This run uses the ASAP7 PDK with modified .lib files. The gates' delay, capacitance and power values were changed, so the results differ from those of the original ASAP7. The other PDK files (.lef, .gds, wire RC) are unchanged.

==> config.mk <==
export PLATFORM = asap7
export DESIGN_NAME = sysid_timeout_ctr
export DESIGN_NICKNAME = d
export VERILOG_FILES = /design/src/rtl/sysid_pkg.sv /design/src/rtl/sysid_timeout_ctr.sv
export SDC_FILE = /design/constraint.sdc
export NUM_CORES = 1
export LEC_CHECK = 0
export ABC_CLOCK_PERIOD_IN_PS = 310
export BC_NLDM_LIB_FILES = /design/modified/asap7sc7p5t_AO_RVT_FF_nldm_211120.lib /design/modified/asap7sc7p5t_INVBUF_RVT_FF_nldm_220122.lib /design/modified/asap7sc7p5t_OA_RVT_FF_nldm_211120.lib /design/modified/asap7sc7p5t_SIMPLE_RVT_FF_nldm_211120.lib /design/modified/asap7sc7p5t_SEQ_RVT_FF_nldm_220123.lib
export BUFFER_PORTS_ARGS = -buffer_cell BUFx2_ASAP7_75t_R
export CAP_MARGIN = 15
export CORE_ASPECT_RATIO = 1.5
export CORE_MARGIN = 2
export CORE_UTILIZATION = 51
export CORNER = BC
export CTS_CLUSTER_SIZE = 40
export DETAILED_ROUTE_END_ITERATION = 7
export PLACE_DENSITY_LB_ADDON = 0.25
export SLEW_MARGIN = 20
export SYNTH_ARGS = -nofsm -noshare
export SYNTH_HDL_FRONTEND = slang
export SYNTH_SLANG_ARGS = --single-unit
==> constraint.sdc <==
# times in ps, capacitances in fF
create_clock -name clock -period 310 [get_ports clock]
set_input_delay 93 -clock clock [delete_from_list [all_inputs] [get_ports clock]]
set_output_delay 93 -clock clock [all_outputs]
set_load 5 [all_outputs]
==> src/rtl/sysid_pkg.sv <==
// rtl/sysid_pkg.sv - shared types and constants for the SysID checker
package sysid_pkg;

   typedef enum logic [1:0] {
      IDLE   = 2'd0,
      RD_ID  = 2'd1,
      RD_TS  = 2'd2,
      FINISH = 2'd3
   } state_t;

   localparam logic ADDR_ID = 1'b0;
   localparam logic ADDR_TS = 1'b1;

   localparam int CTR_W = 16;

endpackage

==> src/rtl/sysid_timeout_ctr.sv <==
// rtl/sysid_timeout_ctr.sv - per-read stall counter with limit compare
module sysid_timeout_ctr
   import sysid_pkg::*;
(
   input  logic             clock,
   input  logic             reset_n,
   input  logic             clear,
   input  logic             inc,
   input  logic [CTR_W-1:0] limit,
   output logic             expired
);

   logic [CTR_W-1:0] count;

   // Count stall cycles; clear has priority and the count parks once the limit is hit.
   always_ff @(posedge clock or negedge reset_n) begin
      if (!reset_n) begin
         count <= '0;
      end else if (clear) begin
         count <= '0;
      end else if (inc && !expired) begin
         count <= count + 1'b1;
      end
   end

   assign expired = (count == limit);

endmodule

==> asap7_excerpts/config.mk <==
# Excerpt of asap7/config.mk
# The design's config.mk overrides what is set with ?=.
export DONT_USE_CELLS          = *x1p*_ASAP7* *xp*_ASAP7*
export DONT_USE_CELLS          += SDF* ICG*
export IO_PLACER_H             ?= M4
export IO_PLACER_V             ?= M5
export MIN_ROUTING_LAYER       ?= M2
export MIN_CLK_ROUTING_LAYER   ?= M4
export MAX_ROUTING_LAYER       ?= M7
==> asap7_excerpts/tech.lef <==
# Excerpt of asap7/lef/asap7_tech_1x_201209.lef
LAYER M2
  TYPE ROUTING ;
  DIRECTION HORIZONTAL ;
  WIDTH 0.018 ;
  PITCH 0.045 0.036 ;
END M2
LAYER M3
  TYPE ROUTING ;
  DIRECTION VERTICAL ;
  PITCH 0.036 ;
  WIDTH 0.018 ;
END M3
LAYER M4
  TYPE ROUTING ;
  DIRECTION HORIZONTAL ;
  PITCH 0.048 ;
  WIDTH 0.024 ;
END M4
LAYER M5
  TYPE ROUTING ;
  DIRECTION VERTICAL ;
  PITCH 0.048 ;
  WIDTH 0.024 ;
END M5
LAYER M6
  TYPE ROUTING ;
  DIRECTION HORIZONTAL ;
  PITCH 0.064 ;
  WIDTH 0.032 ;
END M6
LAYER M7
  TYPE ROUTING ;
  DIRECTION VERTICAL ;
  PITCH 0.064 ;
  WIDTH 0.032 ;
  TYPE ROUTING ;
  DIRECTION VERTICAL ;
END M7
# Excerpt of asap7/lef/asap7sc7p5t_28_R_1x_220121a.lef
SITE asap7sc7p5t
  CLASS CORE ;
  SIZE 0.054 BY 0.270 ;
END asap7sc7p5t
==> asap7_excerpts/setRC.tcl <==
# Excerpt of asap7/setRC.tcl
# kohm/um and fF/um, for estimates until the routed wires are extracted.
set_layer_rc -layer M2 -resistance 4.62311E-02 -capacitance 1.84542E-01
set_layer_rc -layer M3 -resistance 3.63251E-02 -capacitance 1.53955E-01
set_layer_rc -layer M4 -resistance 2.03083E-02 -capacitance 1.89434E-01
set_layer_rc -layer M5 -resistance 1.93005E-02 -capacitance 1.71593E-01
set_layer_rc -layer M6 -resistance 1.18619E-02 -capacitance 1.76146E-01
set_layer_rc -layer M7 -resistance 1.25311E-02 -capacitance 1.47030E-01
set_wire_rc -signal -resistance 3.23151E-02 -capacitance 1.73323E-01
set_wire_rc -clock -resistance 5.13971E-02 -capacitance 1.44549E-01
==> asap7_excerpts/modified/cells.lib <==
/* Modified .lib (not the original ASAP7 values) */
/* Excerpt of the modified library that the flow read. It holds, for a selection of cell families,
   the type with the most instances after synthesis of the first run. It also covers part of the
   worst setup path after layout of the first run. Delay tables are given for some arcs of that
   path, cut to the rows and columns near its slews and loads. The other tables are samples, cut to
   their first index points. Units and nominal conditions, the same in each file, are given once.
   Everything else is left out. */
/* /design/modified/asap7sc7p5t_AO_RVT_FF_nldm_211120.lib (modified) */
library (asap7sc7p5t_AO_RVT_FF_nldm_211120) {
  delay_model : table_lookup;
  capacitive_load_unit (1,ff);
  leakage_power_unit : "1pW";
  time_unit : "1ps";
  voltage_unit : "1V";
  nom_voltage : 0.77;
  lu_table_template (delay_template_7x7_x1) {
    variable_1 : input_net_transition;
    variable_2 : total_output_net_capacitance;
  }
  cell (AOI21x1_ASAP7_75t_R) {
    area : 0.11664;
    leakage_power () {
      value : 46.8597;
    }
    pin (Y) {
      direction : output;
      function : "(!A1 * !B) + (!A2 * !B)";
      timing () {
        related_pin : "A1";
        timing_sense : negative_unate;
        timing_type : combinational;
        cell_rise (delay_template_7x7_x1) {
          index_1 ("5, 10");
          index_2 ("0.36, 0.72");
          values ( \
            "5.07292, 5.95371", \
            "5.8721, 6.85127" \
          );
        }
      }
    }
    pin (A1) {
      direction : input;
      capacitance : 1.12821;
      rise_capacitance : 1.11318;
      fall_capacitance : 1.12821;
    }
    pin (A2) {
      direction : input;
      capacitance : 0.991691;
      rise_capacitance : 0.990844;
      fall_capacitance : 0.991691;
    }
    pin (B) {
      direction : input;
      capacitance : 1.12987;
      rise_capacitance : 1.12987;
      fall_capacitance : 1.12761;
    }
  }
}
/* /design/modified/asap7sc7p5t_INVBUF_RVT_FF_nldm_220122.lib (modified) */
library (asap7sc7p5t_INVBUF_RVT_FF_nldm_211120) {
  lu_table_template (delay_template_7x7_x1) {
    variable_1 : input_net_transition;
    variable_2 : total_output_net_capacitance;
  }
  cell (BUFx2_ASAP7_75t_R) {
    area : 0.0729;
    leakage_power () {
      value : 56.5361;
    }
    pin (Y) {
      direction : output;
      function : "A";
      timing () {
        related_pin : "A";
        timing_sense : positive_unate;
        timing_type : combinational;
        cell_rise (delay_template_7x7_x1) {
          index_1 ("5, 10, 20");
          index_2 ("2.88, 5.76");
          values ( \
            "10.1477, 12.8954", \
            "11.1769, 13.9263", \
            "12.9981, 15.7406" \
          );
        }
        cell_fall (delay_template_7x7_x1) {
          index_1 ("5, 10");
          index_2 ("1.44, 2.88, 5.76");
          values ( \
            "8.97472, 10.4557, 13.0121", \
            "10.0721, 11.5542, 14.091" \
          );
        }
      }
    }
    pin (A) {
      direction : input;
      capacitance : 0.398159;
      rise_capacitance : 0.398159;
      fall_capacitance : 0.397927;
    }
  }
  cell (INVx1_ASAP7_75t_R) {
    area : 0.04374;
    leakage_power () {
      value : 30.9854;
    }
    pin (Y) {
      direction : output;
      function : "!A";
      timing () {
        related_pin : "A";
        timing_sense : negative_unate;
        timing_type : combinational;
        cell_rise (delay_template_7x7_x1) {
          index_1 ("5, 10");
          index_2 ("0.72, 1.44");
          values ( \
            "3.80956, 5.2581", \
            "4.89367, 6.49158" \
          );
        }
      }
    }
    pin (A) {
      direction : input;
      capacitance : 0.519624;
      rise_capacitance : 0.519595;
      fall_capacitance : 0.519624;
    }
  }
}
/* /design/modified/asap7sc7p5t_OA_RVT_FF_nldm_211120.lib (modified) */
library (asap7sc7p5t_OA_RVT_FF_nldm_211120) {
  lu_table_template (delay_template_7x7_x1) {
    variable_1 : input_net_transition;
    variable_2 : total_output_net_capacitance;
  }
  power_lut_template (power_template_7x7_x1) {
    variable_1 : input_transition_time;
    variable_2 : total_output_net_capacitance;
  }
  cell (OAI21x1_ASAP7_75t_R) {
    area : 0.11664;
    leakage_power () {
      value : 61.355;
    }
    pin (Y) {
      direction : output;
      function : "(!A1 * !A2) + (!B)";
      timing () {
        related_pin : "A1";
        timing_sense : negative_unate;
        timing_type : combinational;
        cell_rise (delay_template_7x7_x1) {
          index_1 ("5, 10, 20");
          index_2 ("0.72, 1.44");
          values ( \
            "4.57446, 5.72402", \
            "5.47771, 6.60924", \
            "6.98514, 8.3847" \
          );
        }
      }
      internal_power () {
        related_pin : "B";
        when : "(!A1 * A2)";
        rise_power (power_template_7x7_x1) {
          index_1 ("5, 10, 20");
          index_2 ("0.72, 1.44, 2.88");
          values ( \
            "0.515581, 0.52555, 0.539416", \
            "0.503637, 0.509652, 0.522363", \
            "0.503779, 0.508345, 0.513101" \
          );
        }
      }
    }
    pin (A1) {
      direction : input;
      capacitance : 1.01615;
      rise_capacitance : 1.01615;
      fall_capacitance : 1.00443;
    }
    pin (A2) {
      direction : input;
      capacitance : 0.884714;
      rise_capacitance : 0.88364;
      fall_capacitance : 0.884714;
    }
    pin (B) {
      direction : input;
      capacitance : 1.13069;
      rise_capacitance : 1.13018;
      fall_capacitance : 1.13069;
    }
  }
}
/* /design/modified/asap7sc7p5t_SIMPLE_RVT_FF_nldm_211120.lib (modified) */
library (asap7sc7p5t_SIMPLE_RVT_FF_nldm_250407) {
  lu_table_template (delay_template_7x7) {
    variable_1 : input_net_transition;
    variable_2 : total_output_net_capacitance;
  }
  power_lut_template (power_template_7x7) {
    variable_1 : input_transition_time;
    variable_2 : total_output_net_capacitance;
  }
  cell (AND2x2_ASAP7_75t_R) {
    area : 0.08748;
    pin (Y) {
      direction : output;
      function : "(A * B)";
      timing () {
        related_pin : "B";
        timing_sense : positive_unate;
        timing_type : combinational;
        cell_rise (delay_template_7x7) {
          index_1 ("10, 20");
          index_2 ("5.76, 11.52, 23.04");
          values ( \
            "14.8456, 19.9968, 29.964", \
            "16.5914, 21.7354, 31.7014" \
          );
        }
      }
    }
    pin (A) {
      direction : input;
      capacitance : 0.554216;
      rise_capacitance : 0.554216;
      fall_capacitance : 0.543151;
    }
    pin (B) {
      direction : input;
      capacitance : 0.565471;
      rise_capacitance : 0.564616;
      fall_capacitance : 0.565471;
    }
  }
  cell (AND4x1_ASAP7_75t_R) {
    area : 0.10206;
    pin (Y) {
      direction : output;
      function : "(A * B * C * D)";
      timing () {
        related_pin : "D";
        timing_sense : positive_unate;
        timing_type : combinational;
        cell_rise (delay_template_7x7) {
          index_1 ("5, 10");
          index_2 ("0.72, 1.44");
          values ( \
            "14.0015, 15.8781", \
            "14.3894, 16.2643" \
          );
        }
      }
    }
    pin (A) {
      direction : input;
      capacitance : 0.644438;
      rise_capacitance : 0.64326;
      fall_capacitance : 0.644438;
    }
    pin (B) {
      direction : input;
      capacitance : 0.601582;
      rise_capacitance : 0.601582;
      fall_capacitance : 0.59125;
    }
    pin (C) {
      direction : input;
      capacitance : 0.599869;
      rise_capacitance : 0.599869;
      fall_capacitance : 0.588619;
    }
    pin (D) {
      direction : input;
      capacitance : 0.617455;
      rise_capacitance : 0.617455;
      fall_capacitance : 0.605491;
    }
  }
  cell (AND5x1_ASAP7_75t_R) {
    area : 0.11664;
    cell_leakage_power : 46.0861;
    leakage_power () {
      value : 46.0861;
    }
    pin (Y) {
      direction : output;
      function : "(A * B * C * D * E)";
      timing () {
        related_pin : "A";
        timing_sense : positive_unate;
        timing_type : combinational;
        cell_rise (delay_template_7x7) {
          index_1 ("5, 10");
          index_2 ("5.76, 11.52");
          values ( \
            "25.148, 35.5044", \
            "25.8966, 36.2457" \
          );
        }
      }
    }
    pin (A) {
      direction : input;
      capacitance : 0.554465;
      rise_capacitance : 0.552636;
      fall_capacitance : 0.554465;
    }
    pin (B) {
      direction : input;
      capacitance : 0.510618;
      rise_capacitance : 0.510618;
      fall_capacitance : 0.50069;
    }
    pin (C) {
      direction : input;
      capacitance : 0.509233;
      rise_capacitance : 0.509233;
      fall_capacitance : 0.49842;
    }
    pin (D) {
      direction : input;
      capacitance : 0.508918;
      rise_capacitance : 0.508918;
      fall_capacitance : 0.497512;
    }
    pin (E) {
      direction : input;
      capacitance : 0.549197;
      rise_capacitance : 0.549197;
      fall_capacitance : 0.536939;
    }
  }
  cell (NAND2x1_ASAP7_75t_R) {
    area : 0.08748;
    cell_leakage_power : 66.4507;
    leakage_power () {
      value : 66.4507;
    }
    pin (Y) {
      direction : output;
      function : "(!A) + (!B)";
      timing () {
        related_pin : "A";
        timing_sense : negative_unate;
        timing_type : combinational;
        cell_rise (delay_template_7x7) {
          index_1 ("5, 10");
          index_2 ("0.72, 1.44");
          values ( \
            "5.35091, 6.73247", \
            "6.48185, 7.87166" \
          );
        }
      }
    }
    pin (A) {
      direction : input;
      capacitance : 1.08977;
      rise_capacitance : 1.08977;
      fall_capacitance : 1.05576;
    }
    pin (B) {
      direction : input;
      capacitance : 1.09136;
      rise_capacitance : 1.08973;
      fall_capacitance : 1.09136;
    }
  }
  cell (NOR2x1_ASAP7_75t_R) {
    area : 0.08748;
    cell_leakage_power : 38.0745;
    leakage_power () {
      value : 38.0745;
    }
    pin (Y) {
      direction : output;
      function : "(!A * !B)";
      timing () {
        related_pin : "A";
        timing_sense : negative_unate;
        timing_type : combinational;
        cell_rise (delay_template_7x7) {
          index_1 ("5, 10, 20");
          index_2 ("0.72, 1.44, 2.88");
          values ( \
            "7.82545, 10.0042, 14.2655", \
            "9.23107, 11.4793, 15.762", \
            "11.042, 13.7225, 18.4812" \
          );
        }
      }
    }
    pin (A) {
      direction : input;
      capacitance : 1.04586;
      rise_capacitance : 1.01064;
      fall_capacitance : 1.04586;
    }
    pin (B) {
      direction : input;
      capacitance : 1.06002;
      rise_capacitance : 1.06002;
      fall_capacitance : 1.05814;
    }
  }
  cell (OR3x4_ASAP7_75t_R) {
    area : 0.13122;
    cell_leakage_power : 121.24;
    leakage_power () {
      value : 121.24;
    }
    pin (Y) {
      direction : output;
      function : "(A) + (B) + (C)";
      timing () {
        related_pin : "A";
        timing_sense : positive_unate;
        timing_type : combinational;
        cell_rise (delay_template_7x7) {
          index_1 ("5, 10");
          index_2 ("2.88, 5.76");
          values ( \
            "13.7109, 15.9753", \
            "15.1597, 17.4221" \
          );
        }
      }
    }
    pin (A) {
      direction : input;
      capacitance : 0.445024;
      rise_capacitance : 0.445024;
      fall_capacitance : 0.444404;
    }
    pin (B) {
      direction : input;
      capacitance : 0.417051;
      rise_capacitance : 0.408906;
      fall_capacitance : 0.417051;
    }
    pin (C) {
      direction : input;
      capacitance : 0.436746;
      rise_capacitance : 0.428172;
      fall_capacitance : 0.436746;
    }
  }
  cell (TIEHIx1_ASAP7_75t_R) {
    area : 0.04374;
    cell_leakage_power : 0.648635;
    leakage_power () {
      value : 0.648635;
    }
    pin (H) {
      direction : output;
      function : "1";
    }
  }
  cell (XOR2x2_ASAP7_75t_R) {
    area : 0.16038;
    cell_leakage_power : 190.841;
    leakage_power () {
      value : 190.841;
    }
    pin (Y) {
      direction : output;
      function : "(A * !B) + (!A * B)";
      timing () {
        related_pin : "B";
        timing_sense : non_unate;
        timing_type : combinational;
        cell_rise (delay_template_7x7) {
          index_1 ("5, 10, 20");
          index_2 ("1.44, 2.88");
          values ( \
            "16.6294, 18.4622", \
            "17.7745, 19.6125", \
            "19.8466, 21.683" \
          );
        }
      }
      internal_power () {
        related_pin : "B";
        rise_power (power_template_7x7) {
          index_1 ("5, 10, 20");
          index_2 ("1.44, 2.88");
          values ( \
            "2.15283, 2.17531", \
            "2.13244, 2.15947", \
            "2.1209, 2.14625" \
          );
        }
      }
    }
    pin (A) {
      direction : input;
      capacitance : 0.836494;
      rise_capacitance : 0.771724;
      fall_capacitance : 0.836494;
    }
    pin (B) {
      direction : input;
      capacitance : 0.908662;
      rise_capacitance : 0.908662;
      fall_capacitance : 0.903168;
    }
  }
}
/* /design/modified/asap7sc7p5t_SEQ_RVT_FF_nldm_220123.lib (modified) */
library (asap7sc7p5t_SEQ_RVT_FF_nldm_220123) {
  lu_table_template (delay_template_7x7) {
    variable_1 : input_net_transition;
    variable_2 : total_output_net_capacitance;
  }
  power_lut_template (passive_power_template_7x1) {
    variable_1 : input_transition_time;
  }
  cell (DFFASRHQNx1_ASAP7_75t_R) {
    area : 0.37908;
    leakage_power () {
      value : 135.376;
    }
    pin (QN) {
      direction : output;
      function : "IQN";
      timing () {
        related_pin : "CLK";
        timing_sense : non_unate;
        timing_type : rising_edge;
        cell_rise (delay_template_7x7) {
          index_1 ("5, 10");
          index_2 ("0.72, 1.44");
          values ( \
            "38.0522, 41.6901", \
            "39.6128, 43.261" \
          );
        }
      }
    }
    pin (CLK) {
      direction : input;
      capacitance : 0.392459;
      rise_capacitance : 0.392459;
      fall_capacitance : 0.392307;
      internal_power () {
        when : "(!D * !RESETN * !SETN * !QN)";
        rise_power (passive_power_template_7x1) {
          index_1 ("5, 10, 20");
          values ( \
            "0.62886, 0.619761, 0.610947" \
          );
        }
      }
    }
    pin (D) {
      direction : input;
      capacitance : 0.486275;
      rise_capacitance : 0.486275;
      fall_capacitance : 0.483999;
    }
    pin (RESETN) {
      direction : input;
      capacitance : 0.626269;
      rise_capacitance : 0.626269;
      fall_capacitance : 0.624236;
    }
    pin (SETN) {
      direction : input;
      capacitance : 0.908279;
      rise_capacitance : 0.906446;
      fall_capacitance : 0.908279;
    }
    ff (IQN,IQNN) {
      clear : "!SETN";
      clocked_on : "CLK";
      next_state : "!D";
      preset : "!RESETN";
    }
  }
}
# results with the modified .lib
-- Word level (Yosys, flattened, before mapping)
Index checks and enable logic that the tools add are counted.
- flip-flop bits (word level): 16
- logic and storage cells: 8
- output and inout port bits: 1
- muxes and demuxes: 2
- add/sub/neg operators: 1
- equal/unequal tests: 1
- reductions and logical operators: 3
- operator list (kind ; count):
    2-to-1 mux 16 bit ; 2
    adder 16 x 1 -> 16 bit (second input constant) ; 1
    == test 16 bit ; 1
    nonzero test 2 bit ; 1
    logical AND 1 bit ; 1
    zero test 1 bit ; 1

-- Depth between registers and ports, before layout
Gate-level depths: netlist of the first run.
- depth in word-level cells: 5
- mapped depth: 9

-- Worst setup path before layout of the first run
OpenSTA, ideal clock, no wires.
- kind: input to output
- start point: input port limit[7]
- end point: output port expired
- arrival: 167.1 ps
- required time: 217.0 ps
- cell stages on the path: 5
- buffers on the path: 1
- slack: 49.9 ps
- path through: XOR2x2 > AND4x1 > AND5x1 > AND2x2 > BUFx2
- cells in the longest elaborated chain, start to end: 1
- ends and longest elaborated chain (item ; RTL line ; source):
    from (decl) ; sysid_timeout_ctr.sv:9 ; input logic [CTR_W-1:0] limit,
    == test 16 bit ; sysid_timeout_ctr.sv:26 ; assign expired = (count == limit);
    to (decl) ; sysid_timeout_ctr.sv:10 ; output logic expired
Every way passes these cells.

-- Worst setup path in the final report of the first run
Same ends and word-level chain as after synthesis.

-- Use of the excerpt's cells after synthesis of the first run
- cells by type (cell type ; count ; total area (µm²)):
    DFFASRHQNx1 ; 16 ; 6.065
    XOR2x2 ; 16 ; 2.566
    BUFx2 ; 15 ; 1.094
    OAI21x1 ; 13 ; 1.516
    OR3x4 ; 5 ; 0.656
    INVx1 ; 5 ; 0.219
    AND5x1 ; 2 ; 0.233
    AOI21x1 ; 2 ; 0.233
    AND4x1 ; 2 ; 0.204
    NOR2x1 ; 2 ; 0.175
    AND2x2 ; 1 ; 0.087
    NAND2x1 ; 1 ; 0.087
    TIEHIx1 ; 1 ; 0.044
    other types (11) ; 29 ; 3.178
    all cells ; 110 ; 16.359

-- Slew, load and delay along the final worst setup path of the first run
With extracted wires. A load is pins plus wire; the timer also models wire resistance, so a delay can differ from the table's value at that load.
- kind: input to output
- arrival at the input port: 93.0 ps
- arc by arc (cell type ; arc ; transitions ; input wire delay (ps) ; input transition (ps) ; load capacitance (fF) ; arc delay (ps) ; output arrival (ps)):
    BUFx2 ; A->Y ; fall->fall ; 0.0 ; 0.1 ; 1.00 ; 7.4 ; 100.5
    XOR2x2 ; B->Y ; fall->rise ; 0.1 ; 3.9 ; 1.20 ; 16.0 ; 116.6
    AND4x1 ; D->Y ; rise->rise ; 0.2 ; 5.9 ; 0.59 ; 13.7 ; 130.5
    AND5x1 ; A->Y ; rise->rise ; 0.0 ; 6.1 ; 2.40 ; 19.2 ; 149.7
    AND2x2 ; B->Y ; rise->rise ; 0.1 ; 14.1 ; 8.04 ; 17.1 ; 167.0
    BUFx2 ; A->Y ; rise->rise ; 0.8 ; 19.1 ; 5.35 ; 14.8 ; 182.6
- arrival: 183.3 ps
- required time: 217.0 ps
- slack: 33.7 ps

# results with the modified .lib
==> summary.md, run 1 <==
| Metric | Value |
|---|---|
| Switching Share | `0.211` |
| HPWL after DPL | `256 um` |
| Worst-path maximum fanout | `10` |
| Largest register FFs | `16` |
| Synth Area per Inst | `0.149 um2` |
| Post-Layout Inst Area | `19.0 um2` |
| Worst EP arrival | `183 ps` |
| Std-Cell Rows | `25` |
| Int Power | `114 uW` |
| Cell Area, Synth | `16.4 um2` |
| Seq cells post-synth | `16` |
| Via count | `1075` |
| CP cell instances | `BUFx2 -> XOR2x2 -> AND4x1 -> AND5x1 -> AND2x2 -> BUFx2` |
| Tot Pwr | `145 uW` |
| Antenna Diode Count | `0` |
| Post-DRT Antenna Nets | `0` |
| Root buffer cell | `BUFx2` |
| Max-Cap Viols | `0` |
| Drt total wl | `307 um` |
| Htree depth | `1` |
| First-pass GRT wire length | `493 um` |
| Sequential share of the synthesized area | `0.371` |
| Final critical-path required period | `276 ps` |
| Largest net degree at the start of global routing | `17` |
| Flop pwr share | `0.585` |
| Distinct cell type count after synthesis | `24` |
| Startpoint types | `primary input` |
| Hold Crit Class | `flip-flop to flip-flop` |
| Area growth, synth to finish | `16.1%` |
| Final Cycle Share | `0.891` |
| Die area | `94.3 um2` |
| Clock power share | `0.223` |
| CTS tree | `done` |
| Total global routing overflow | `0` |
| Ports | `21` |
| Combinational share of power | `0.192` |
| Post-detailed-route via-to-cell ratio | `5.87` |
| F_max | `3.62 GHz` |
| Run status | `completed` |
| Nets | `155` |
| Vias in the first global route | `1059` |
| Die width | `8.62 um` |
| Clock tree buffer depth | `2` |
| Sw Pwr | `30.6 uW` |
| Clock sink count | `16` |
| Setup TNS | `0 ps` |
| Postcts setup bufs | `0` |
| Core Area | `30.6 um2` |
| Clock skew | `1.13 ps` |
| Setup crit end kind | `output port` |
| Crit Path Class | `primary input to output port` |
| Peak supply drop | `1940 uV` |
| Num CTS Buffers | `3` |
| Fin Hold WS | `42.4 ps` |
| Post-CTS Hold Fix Bufs | `0` |
| Number of synthesis warnings | `1` |
| Worst-Skew Late Latency | `19 ps` |
| CP peak stage delay | `19 ps` |
| Worst EP required | `217 ps` |
| Fin. max-slew vios | `0` |
| Drt pass-1 iters | `2` |
| Slew @ Worst Pin | `44.4 ps` |
| Post-cts resize count | `0` |
| Placement Cell Area | `18.8 um2` |
| Die height | `10.9 um` |
| Post-Synthesis Cells | `110` |
| Share of layout cells above drive strength 1 | `0.481` |
| Gpl congestion | `0.504` |
| Clk slew on worst S/H paths | `11 ps` |
| Hold Violations, Final | `0` |
| Post-route DRC | `0` |
| WL per Instance | `1.68 um` |
| RSZ-0062 raised after global routing | `no` |
| Initial Util | `0.534` |
| Worst slew margin | `0.861` |
| LEAKAGE | `7.88 nW` |
| Largest Register | `count` |
| Pwr/cell area | `7640 mW/mm2` |
| Crit-path most repeated cell | `BUFx2` |
| Setup violators final | `0` |
| Count of input and output buffers | `20` |
| Largest registers | `count: 16 flops` |
| Slowest stage cell on the critical path | `AND5x1` |
| GRT Total Usage | `0.0397` |
| Starting DRT DRC Count | `28` |
power by group through the flow:
stage	sequential [mW]	clock [mW]	combinational (mW)
2_1_floorplan	0.0858	0	0.0214
3_3_place_gp	0.0866	0	0.0278
3_5_place_dp	0.0866	0	0.0279
4_1_cts	0.0848	0.0327	0.0279
5_1_grt	0.0847	0.0358	0.0290
6_report	0.0848	0.0324	0.0279
path summary, 6_finish.rpt:
kind                           start        end  slack, ps  cells after the start
setup reg to reg            count[0]  count[15]         56                      6
setup / recovery            limit[7]    expired         34                      6
max in group asynchronous    reset_n  count[12]        231                      1
min in group asynchronous    reset_n   count[7]         66                      1
hold reg to reg            count[13]  count[13]         42                      1
hold / removal             count[13]  count[13]         42                      1
layout by cell type, fill, tap and decap left out, types with 3 or more instances in the layout:
master / count
BUFx2: 23
XOR2x2: 16
DFFASRHQNx1: 16
TIEHIx1: 16
OAI21x1: 13
OA211x2: 11
INVx1: 5
OR3x4: 5
OR3x1: 3
OA21x2: 3
logic make-up (layout without fill, tap and decap cells):
kind of cell    after synthesis  after routing  share of synthesized area
compound gates               32             32                      0.225
xor+xnor                     16             16                      0.157
buf+inv                      21             29                     0.0891
flops                        16             16                      0.371
other cells                   1             16                    0.00267
simple gates                 24             24                      0.155
stage by stage:
stage	utilization	std cells	setup slack (ps)
4_1_cts	0.620	183	34.2
6_report	0.620	183	33.7
3_3_place_gp	0.613	180	34.9
2_1_floorplan	-	125	49.9
5_1_grt	0.620	183	31.6
3_5_place_dp	0.613	180	34.3
metal layers:
layer,track usage,vias up,part of all wire,routed length [um]
M7,0,-,0,0
M4,0.0169,16,0.10,31
M5,0.0191,0,0.062,19
M2,0.0701,580,0.31,95
M1,-,413,-,-
M3,0.0858,66,0.52,160
M6,0,0,0,0
cell usage after synthesis:
cell,count,share of area
TIEHIx1,1,0.0027
OR3x4,5,0.040
INVx1,5,0.013
DFFASRHQNx1,16,0.37
XOR2x2,16,0.16
BUFx6f,1,0.0089
NOR2x1,2,0.011
OR4x1,1,0.0062
AND3x1,1,0.0053
BUFx2,15,0.067
OR2x2,2,0.011
AND5x1,2,0.014
OA211x2,11,0.078
AOI21x1,2,0.014
NAND2x1,1,0.0053
AND4x1,2,0.012
OR5x1,2,0.014
OAI21x1,13,0.093
OA21x2,3,0.019
AND2x2,1,0.0053
OR3x1,3,0.016
OR4x2,2,0.014
AO21x1,2,0.011
AOI211x1,1,0.011
cell type report:
| cell class | count | area (um2) |
|---|---|---|
| Clock buffer | 3 | 0.219 |
| Fill cell | 170 | 11.6 |
| Inverter | 5 | 0.219 |
| Multi-Input combinational cell | 72 | 8.79 |
| Sequential cell | 16 | 6.07 |
| Tap cell | 50 | 1.46 |
| Tie cell | 16 | 0.700 |
| Timing Repair Buffer | 21 | 1.55 |
critical path, delay by kind of cell:
family | cells | cell delay (ps)
XOR/XNOR | 1 | 16
buffers and inverters | 2 | 22
AND/OR/NAND/NOR | 3 | 50
Note: power is estimated with default switching activity, not from simulation.
==> inputs of run 2 (changes only) <==
--- a/config.mk
+++ b/config.mk
@@ -5,7 +5,7 @@
 export SDC_FILE = /design/constraint.sdc
 export NUM_CORES = 1
 export LEC_CHECK = 0
-export ABC_CLOCK_PERIOD_IN_PS = 310
+export ABC_CLOCK_PERIOD_IN_PS = 274
 export BC_NLDM_LIB_FILES = /design/modified/asap7sc7p5t_AO_RVT_FF_nldm_211120.lib /design/modified/asap7sc7p5t_INVBUF_RVT_FF_nldm_220122.lib /design/modified/asap7sc7p5t_OA_RVT_FF_nldm_211120.lib /design/modified/asap7sc7p5t_SIMPLE_RVT_FF_nldm_211120.lib /design/modified/asap7sc7p5t_SEQ_RVT_FF_nldm_220123.lib
 export BUFFER_PORTS_ARGS = -buffer_cell BUFx2_ASAP7_75t_R
 export CAP_MARGIN = 15
==> constraint.sdc (replaced) <==
# times in ps, capacitances in fF
create_clock -name clock -period 274 [get_ports clock]
set_input_delay 82.2 -clock clock [delete_from_list [all_inputs] [get_ports clock]]
set_output_delay 82.2 -clock clock [all_outputs]
set_load 5 [all_outputs]
# results with the modified .lib
==> run 2 against run 1 <==
Net effect:
- total power is 21% higher
- first-iteration DRC count is 82% lower
- clock power is 47% higher
- clock skew is 0.67 ps higher
- die area stayed put
- final cell count is 1.6% higher
- wire length is 0.33% higher
- register-to-register slack worse by 25 ps
- core utilization is 0.95 points higher
- via count is 0.19% higher
- count of clock-buffer cells in the layout is 1 higher
- critical path type unchanged
- critical path depth stayed put
==> summary.md, run 2 (same netlist as run 1, synthesis figures left out) <==
| Metric | Value |
|---|---|
| Run status | `completed` |
| GRT Total Usage | `0.0401 (+0.000428)` |
| DR WL M4 | `19 um (-39%)` |
| Max-Cap Viols | `0 (unchanged)` |
| Std-Cell Rows | `25 (unchanged)` |
| Total global routing overflow | `0 (unchanged)` |
| Final critical-path required period | `255 ps` |
| Clock skew | `1.80 ps (+0.668 ps)` |
| Sw Pwr | `36.9 uW (+20%)` |
| Grt M2 use | `0.0727 (+0.00253)` |
| Hold Path Stages | `1 (unchanged)` |
| CP cell instances | `BUFx2 -> XOR2x2 -> AND4x1 -> AND5x1 -> AND2x2 -> BUFx2` |
| Hold Crit Class | `flip-flop to flip-flop` |
| Clock power share | `0.271 (+0.048)` |
| Hold endpoint | `count[13]` |
| Placed insts | `182 (+1.1%)` |
| F_max | `3.92 GHz` |
| Switching Share | `0.210 (-0.00140)` |
| Nets | `157 (+1.3%)` |
| Post-DRT Antenna Nets | `0 (unchanged)` |
| Largest register FFs | `16 (unchanged)` |
| Starting DRT DRC Count | `5 (-82%)` |
| Reg2Reg Depth | `6 (unchanged)` |
| Post-cts resize count | `0 (unchanged)` |
| Clk slew on worst S/H paths | `12 ps (about the same)` |
| Largest registers | `count: 16 flops` |
| Clock tree buffer depth | `2 (unchanged)` |
| Die area | `94.3 um2 (unchanged)` |
| Antenna Diode Count | `0 (unchanged)` |
| Filler-free cell count of the finished design | `186 (+1.6%)` |
| Fin. max-slew vios | `0 (unchanged)` |
| Setup crit end kind | `output port` |
| Int Power | `139 uW (+21%)` |
| Setup TNS | `0 ps (unchanged)` |
| Share of layout cells above drive strength 1 | `0.493 (+0.0114)` |
| HPWL after DPL | `258 um (+1.0%)` |
| Hold Violations, Final | `0 (unchanged)` |
| Crit Path Class | `primary input to output port` |
| Critical R2R Launch | `count[3]` |
| LEAKAGE | `8.07 nW (+2.5%)` |
| Crit-path most repeated cell | `BUFx2` |
| Root buffer cell | `BUFx2` |
| Via count | `1077 (+0.19%)` |
| FF-to-FF End | `count[15]` |
| Startpoint types | `primary input` |
| Worst EP arrival | `173 ps (-11 ps)` |
| Commonest non-fill, non-tap cells in the layout | `BUFx2 (23), XOR2x2 (16), DFFASRHQNx1 (16), TIEHIx1 (16), OAI21x1 (13)` |
| Core Area | `30.6 um2 (unchanged)` |
| Ports | `21 (unchanged)` |
| Die width | `8.62 um (unchanged)` |
| Clock sink count | `16 (unchanged)` |
| Worst EP required | `192 ps (-25 ps)` |
| WL per Instance | `1.66 um (-1.3%)` |
| Slowest stage cell on the critical path | `AND5x1` |
| Cell family with most CP delay | `simple AND/OR/NAND/NOR gates` |
| Post-route DRC | `0 (unchanged)` |
| Die height | `10.9 um (unchanged)` |
| Combinational share of power | `0.191 (about the same)` |
| Post-CTS Hold Fix Bufs | `0 (unchanged)` |
| Flop pwr share | `0.538 (-0.047)` |
| Worst-path maximum fanout | `10 (unchanged)` |
| Post-detailed-route via-to-cell ratio | `5.79 (-1.4%)` |
| Largest Register | `count` |
| Vias in the first global route | `1074 (+1.4%)` |
| Gpl congestion | `0.505 (+0.34%)` |
| First-pass GRT wire length | `494 um (+0.20%)` |
| Drt pass-1 iters | `3 (+1)` |
| Most Crowded Layer GR | `M3` |
| Count of input and output buffers | `20 (unchanged)` |
| Min-delay src | `count[13]` |
| Pwr/cell area | `9120 mW/mm2 (+19%)` |
| Final Cycle Share | `0.930` |
| Largest net degree at the start of global routing | `17 (unchanged)` |
| WP buf/inv | `2 (unchanged)` |
| Worst-Skew Late Latency | `20 ps (about the same)` |
| Slew @ Worst Pin | `40.8 ps (-3.60 ps)` |
| Postcts setup bufs | `0 (unchanged)` |
| CTS tree | `done` |
| M3 WL | `164 um (+2.5%)` |
| Num CTS Buffers | `3 (unchanged)` |
| M3 Usage GRT | `0.0867 (+0.000946)` |
| Wl on M2 | `104 um (+9.5%)` |
| Setup violators final | `0 (unchanged)` |
| Htree depth | `1 (unchanged)` |
| Commonest non-fill, non-tap cell in the layout | `BUFx2` |
| CP peak stage delay | `19 ps (about the same)` |
| R2r setup slk | `31 ps (-25 ps)` |
| RSZ-0062 raised after global routing | `no` |
| Grt M4 use | `0.0127 (-0.00423)` |
| Worst slew margin | `0.873 (+0.0113)` |
| Drt total wl | `308 um (+0.33%)` |
| Area growth, synth to finish | `17.9%` |
| Initial Util | `0.534 (unchanged)` |
| Peak supply drop | `2620 uV (+35%)` |
## run 2: power by group through the flow
stage                     logic, mW  clock network (mW)  registers [mW]
after floorplan              0.0242                   0          0.0971
after global placement       0.0336                   0          0.0969
after detailed placement     0.0336                   0          0.0969
after CTS                    0.0337              0.0476          0.0947
after global routing         0.0349              0.0507          0.0946
final                        0.0336              0.0476          0.0946
## run 2: how the worst max path moves through the flow
stage | cells after the start | end | slack (ps) | from
after global placement | 6 | expired | 21 | limit[4]
after floorplan | 5 | expired | 35 | limit[7]
after global routing | 6 | expired | 17 | limit[7]
after detailed placement | 6 | expired | 20 | limit[7]
final | 6 | expired | 19 | limit[7]
after CTS | 6 | expired | 19 | limit[7]
## run 2: final cells by class
cell class / instances / area, um2
repair buffers: 23 / 1.72
multi-input cells: 72 / 8.79
well taps: 50 / 1.46
flip-flops and latches: 16 / 6.07
tie cells: 16 / 0.700
fillers: 163 / 11.3
clock buffers: 4 / 0.335
inverters: 5 / 0.219
## run 2: per-stage QoR
stage	worst slack, ps	cell area (um2)	hold WS (ps)	util	power (mW)
5_1_grt	17.1	19.3	47.7	0.630	0.180
2_1_floorplan	35.5	17.0	40.2	-	0.121
3_3_place_gp	20.5	19.0	42.7	0.619	0.131
3_5_place_dp	19.7	19.0	45.3	0.619	0.131
4_1_cts	19.5	19.3	45.4	0.630	0.176
6_report	19.1	19.3	44.7	0.630	0.176
## run 2: layer usage
metal  up-vias  part of all wire
M1         418                 -
M6           0                 0
M3          49              0.53
M5           0             0.065
M2         594              0.34
M7           -                 0
M4          16             0.062
==> inputs of run 3 (changes only) <==
--- a/config.mk
+++ b/config.mk
@@ -9,12 +9,13 @@
 export BC_NLDM_LIB_FILES = /design/modified/asap7sc7p5t_AO_RVT_FF_nldm_211120.lib /design/modified/asap7sc7p5t_INVBUF_RVT_FF_nldm_220122.lib /design/modified/asap7sc7p5t_OA_RVT_FF_nldm_211120.lib /design/modified/asap7sc7p5t_SIMPLE_RVT_FF_nldm_211120.lib /design/modified/asap7sc7p5t_SEQ_RVT_FF_nldm_220123.lib
 export BUFFER_PORTS_ARGS = -buffer_cell BUFx2_ASAP7_75t_R
 export CAP_MARGIN = 15
-export CORE_ASPECT_RATIO = 1.5
+export CORE_ASPECT_RATIO = 0.9
 export CORE_MARGIN = 2
 export CORE_UTILIZATION = 51
 export CORNER = BC
 export CTS_CLUSTER_SIZE = 40
 export DETAILED_ROUTE_END_ITERATION = 7
+export GPL_TIMING_DRIVEN = 0
 export PLACE_DENSITY_LB_ADDON = 0.25
 export SLEW_MARGIN = 20
 export SYNTH_ARGS = -nofsm -noshare
# results with the modified .lib
==> run 3 against run 2 <==
Net effect:
- total power increased by 0.35%
- clock skew decreased by 0.39 ps
- combinational power about the same
- via count up 4.0%
- sequential cell count stayed put
- count of clock-buffer cells in the layout did not move
- register-to-register slack worse by 3 ps
- first-iteration DRC count grew to 5.6 times the previous value
- maximum frequency fell by 3.1%
- core utilization grew 3.0 points
- final cell count rose by 0.54%
- sequential share of layout area decreased by 0.99 points
- largest power group unchanged
- highest routed layer unchanged
==> summary.md, run 3 (same netlist as run 1, synthesis figures left out) <==
| Metric | Value |
|---|---|
| Commonest non-fill, non-tap cells in the layout | `BUFx2 (38), XOR2x2 (16), DFFASRHQNx1 (16), TIEHIx1 (16), OAI21x1 (13)` |
| F_max | `3.80 GHz (-3.1%)` |
| Int Power | `139 uW (+0.35%)` |
| GRT Total Usage | `0.0405 (+0.000379)` |
| Vias in the first global route | `1036 (-3.5%)` |
| Placed insts | `183 (+0.55%)` |
| Startpoint types | `primary input` |
| Cell family with most CP delay | `simple AND/OR/NAND/NOR gates` |
| Post-CTS Hold Fix Bufs | `0 (unchanged)` |
| Clock sink count | `16 (unchanged)` |
| Clock power share | `0.270 (about the same)` |
| Setup violators final | `0 (unchanged)` |
| Switching Share | `0.210 (about the same)` |
| Worst slew margin | `0.887 (+0.0142)` |
| CTS tree | `done` |
| Slowest stage cell on the critical path | `AND5x1` |
| Drt total wl | `307 um (-0.32%)` |
| Hold Violations, Final | `0 (unchanged)` |
| Largest register FFs | `16 (unchanged)` |
| Starting DRT DRC Count | `28 (+23)` |
| Initial Util | `0.542 (+0.00748)` |
| LEAKAGE | `8.64 nW (+7.0%)` |
| Max-Cap Viols | `0 (unchanged)` |
| Final Cycle Share | `0.960 (+0.0300)` |
| Fin. max-slew vios | `0 (unchanged)` |
| Total global routing overflow | `0 (unchanged)` |
| Gpl congestion | `0.515 (+1.8%)` |
| Clock skew | `1.41 ps (-0.390 ps)` |
| Num CTS Buffers | `3 (unchanged)` |
| Htree depth | `1 (unchanged)` |
| Sw Pwr | `37.0 uW (+0.36%)` |
| Core Area | `30.2 um2 (-1.4%)` |
| RSZ-0062 raised after global routing | `no` |
| Register area | `6.07 um2 (unchanged)` |
| Std-Cell Rows | `19 (-24%)` |
| Flop pwr share | `0.539 (about the same)` |
| Antenna Diode Count | `0 (unchanged)` |
| Via count | `1120 (+4.0%)` |
| Multi-input gate area | `8.79 um2 (unchanged)` |
| Fillcell total | `165 (+1.2%)` |
| Pwr/cell area | `8860 mW/mm2 (-2.8%)` |
| Post-DRT Antenna Nets | `0 (unchanged)` |
| CP peak stage delay | `20 ps (about the same)` |
| Run status | `completed` |
| Die area | `93.4 um2 (-0.94%)` |
| Crit Path Class | `primary input to output port` |
| Setup TNS | `0 ps (unchanged)` |
| Worst EP arrival | `181 ps (+8 ps)` |
| Post-detailed-route via-to-cell ratio | `5.99 (+3.4%)` |
| Root buffer cell | `BUFx2` |
| Filler-free cell count of the finished design | `187 (+0.54%)` |
| Drt pass-1 iters | `2 (-1)` |
| Peak supply drop | `3750 uV (+43%)` |
| Wl on M2 | `124 um (+19%)` |
| WP buf/inv | `3 (+1)` |
| Die height | `9.37 um (-14%)` |
| Worst-Skew Late Latency | `20 ps (about the same)` |
| Clk slew on worst S/H paths | `12 ps (about the same)` |
| Largest Register | `count` |
| Worst-path maximum fanout | `10 (unchanged)` |
| DR WL M4 | `29 um (+53%)` |
| M3 WL | `139 um (-15%)` |
| Largest registers | `count: 16 flops` |
| Clock tree buffer depth | `2 (unchanged)` |
| Postcts setup bufs | `0 (unchanged)` |
| Area growth, synth to finish | `21.7%` |
| CP cell instances | `BUFx2 -> XOR2x2 -> AND4x1 -> AND5x1 -> AND2x2 -> BUFx2 -> BUFx2` |
| Count of input and output buffers | `20 (unchanged)` |
| Commonest non-fill, non-tap cell in the layout | `BUFx2` |
| Die width | `9.97 um (+16%)` |
| Post-cts resize count | `0 (unchanged)` |
| Combinational share of power | `0.191 (about the same)` |
| Nets | `170 (+8.3%)` |
| First-pass GRT wire length | `483 um (-2.2%)` |
| Post-route DRC | `0 (unchanged)` |
| Crit-path most repeated cell | `BUFx2` |
| WL per Instance | `1.64 um (-0.86%)` |
| Share of layout cells above drive strength 1 | `0.537 (+0.0443)` |
| Ports | `21 (unchanged)` |
| Setup crit end kind | `output port` |
| HPWL after DPL | `254 um (-1.7%)` |
| Hold Crit Class | `flip-flop to flip-flop` |
| Final critical-path required period | `263 ps (+8.21 ps)` |
| Largest net degree at the start of global routing | `17 (unchanged)` |
| Slew @ Worst Pin | `36.3 ps (-4.54 ps)` |
| Worst EP required | `192 ps (about the same)` |
-- run 3: cell count changes in the layout (fill, tap and decap cells not counted), sizes merged --
cell,before,now
BUF,27,40
-- run 3: area by class of cell --
type / count / share of cell area
Sequential cell: 16 / 0.305
Tie cell: 16 / 0.0351
Inverter: 5 / 0.0110
Clock buffer: 4 / 0.0168
Multi-Input combinational cell: 72 / 0.441
Buffer: 16 / 0.0622
Tap cell: 38 / 0.0556
Timing Repair Buffer: 20 / 0.0732
-- run 3: path summary, 6_finish.rpt --
check	startpoint	depth (start not counted)	slack [ps]	end
max reg2reg	count[1]	6	28	count[15]
min	count[13]	1	43	count[13]
min in group asynchronous	reset_n	1	54	count[8]
max in group asynchronous	reset_n	1	207	count[10]
min reg2reg	count[13]	1	43	count[13]
max	limit[7]	7	11	expired
-- run 3: power by group through the flow --
| stage | Combinational, mW | Sequential [mW] | Clock, mW |
|---|---|---|---|
| global placement | 0.0334 | 0.0972 | 0 |
| global route | 0.0350 | 0.0950 | 0.0511 |
| finish | 0.0337 | 0.0951 | 0.0477 |
| floorplan | 0.0242 | 0.0971 | 0 |
| CTS | 0.0338 | 0.0950 | 0.0489 |
| detailed placement | 0.0337 | 0.0973 | 0 |
-- run 3: metrics by stage --
stage | worst slack (ps) | instance area [um2] | util | hold slack [ps] | power (mW)
after global placement | 12.6 | 19.6 | 0.648 | 42.3 | 0.131
final | 10.9 | 19.9 | 0.660 | 43.0 | 0.176
after floorplan | 35.5 | 17.0 | - | 40.2 | 0.121
after global routing | 7.95 | 19.9 | 0.660 | 44.4 | 0.181
after detailed placement | 10.6 | 19.6 | 0.648 | 42.9 | 0.131
after CTS | 10.5 | 19.9 | 0.660 | 43.1 | 0.178
-- run 3: layer usage --
layer / part of all wire / vias to the layer above / track usage
M2: 0.40 / 600 / 0.0889
M4: 0.094 / 12 / 0.0157
M7: 0 / - / 0
M6: 0 / 0 / 0
M3: 0.45 / 64 / 0.0764
M1: - / 444 / -
M5: 0.042 / 0 / 0.0168
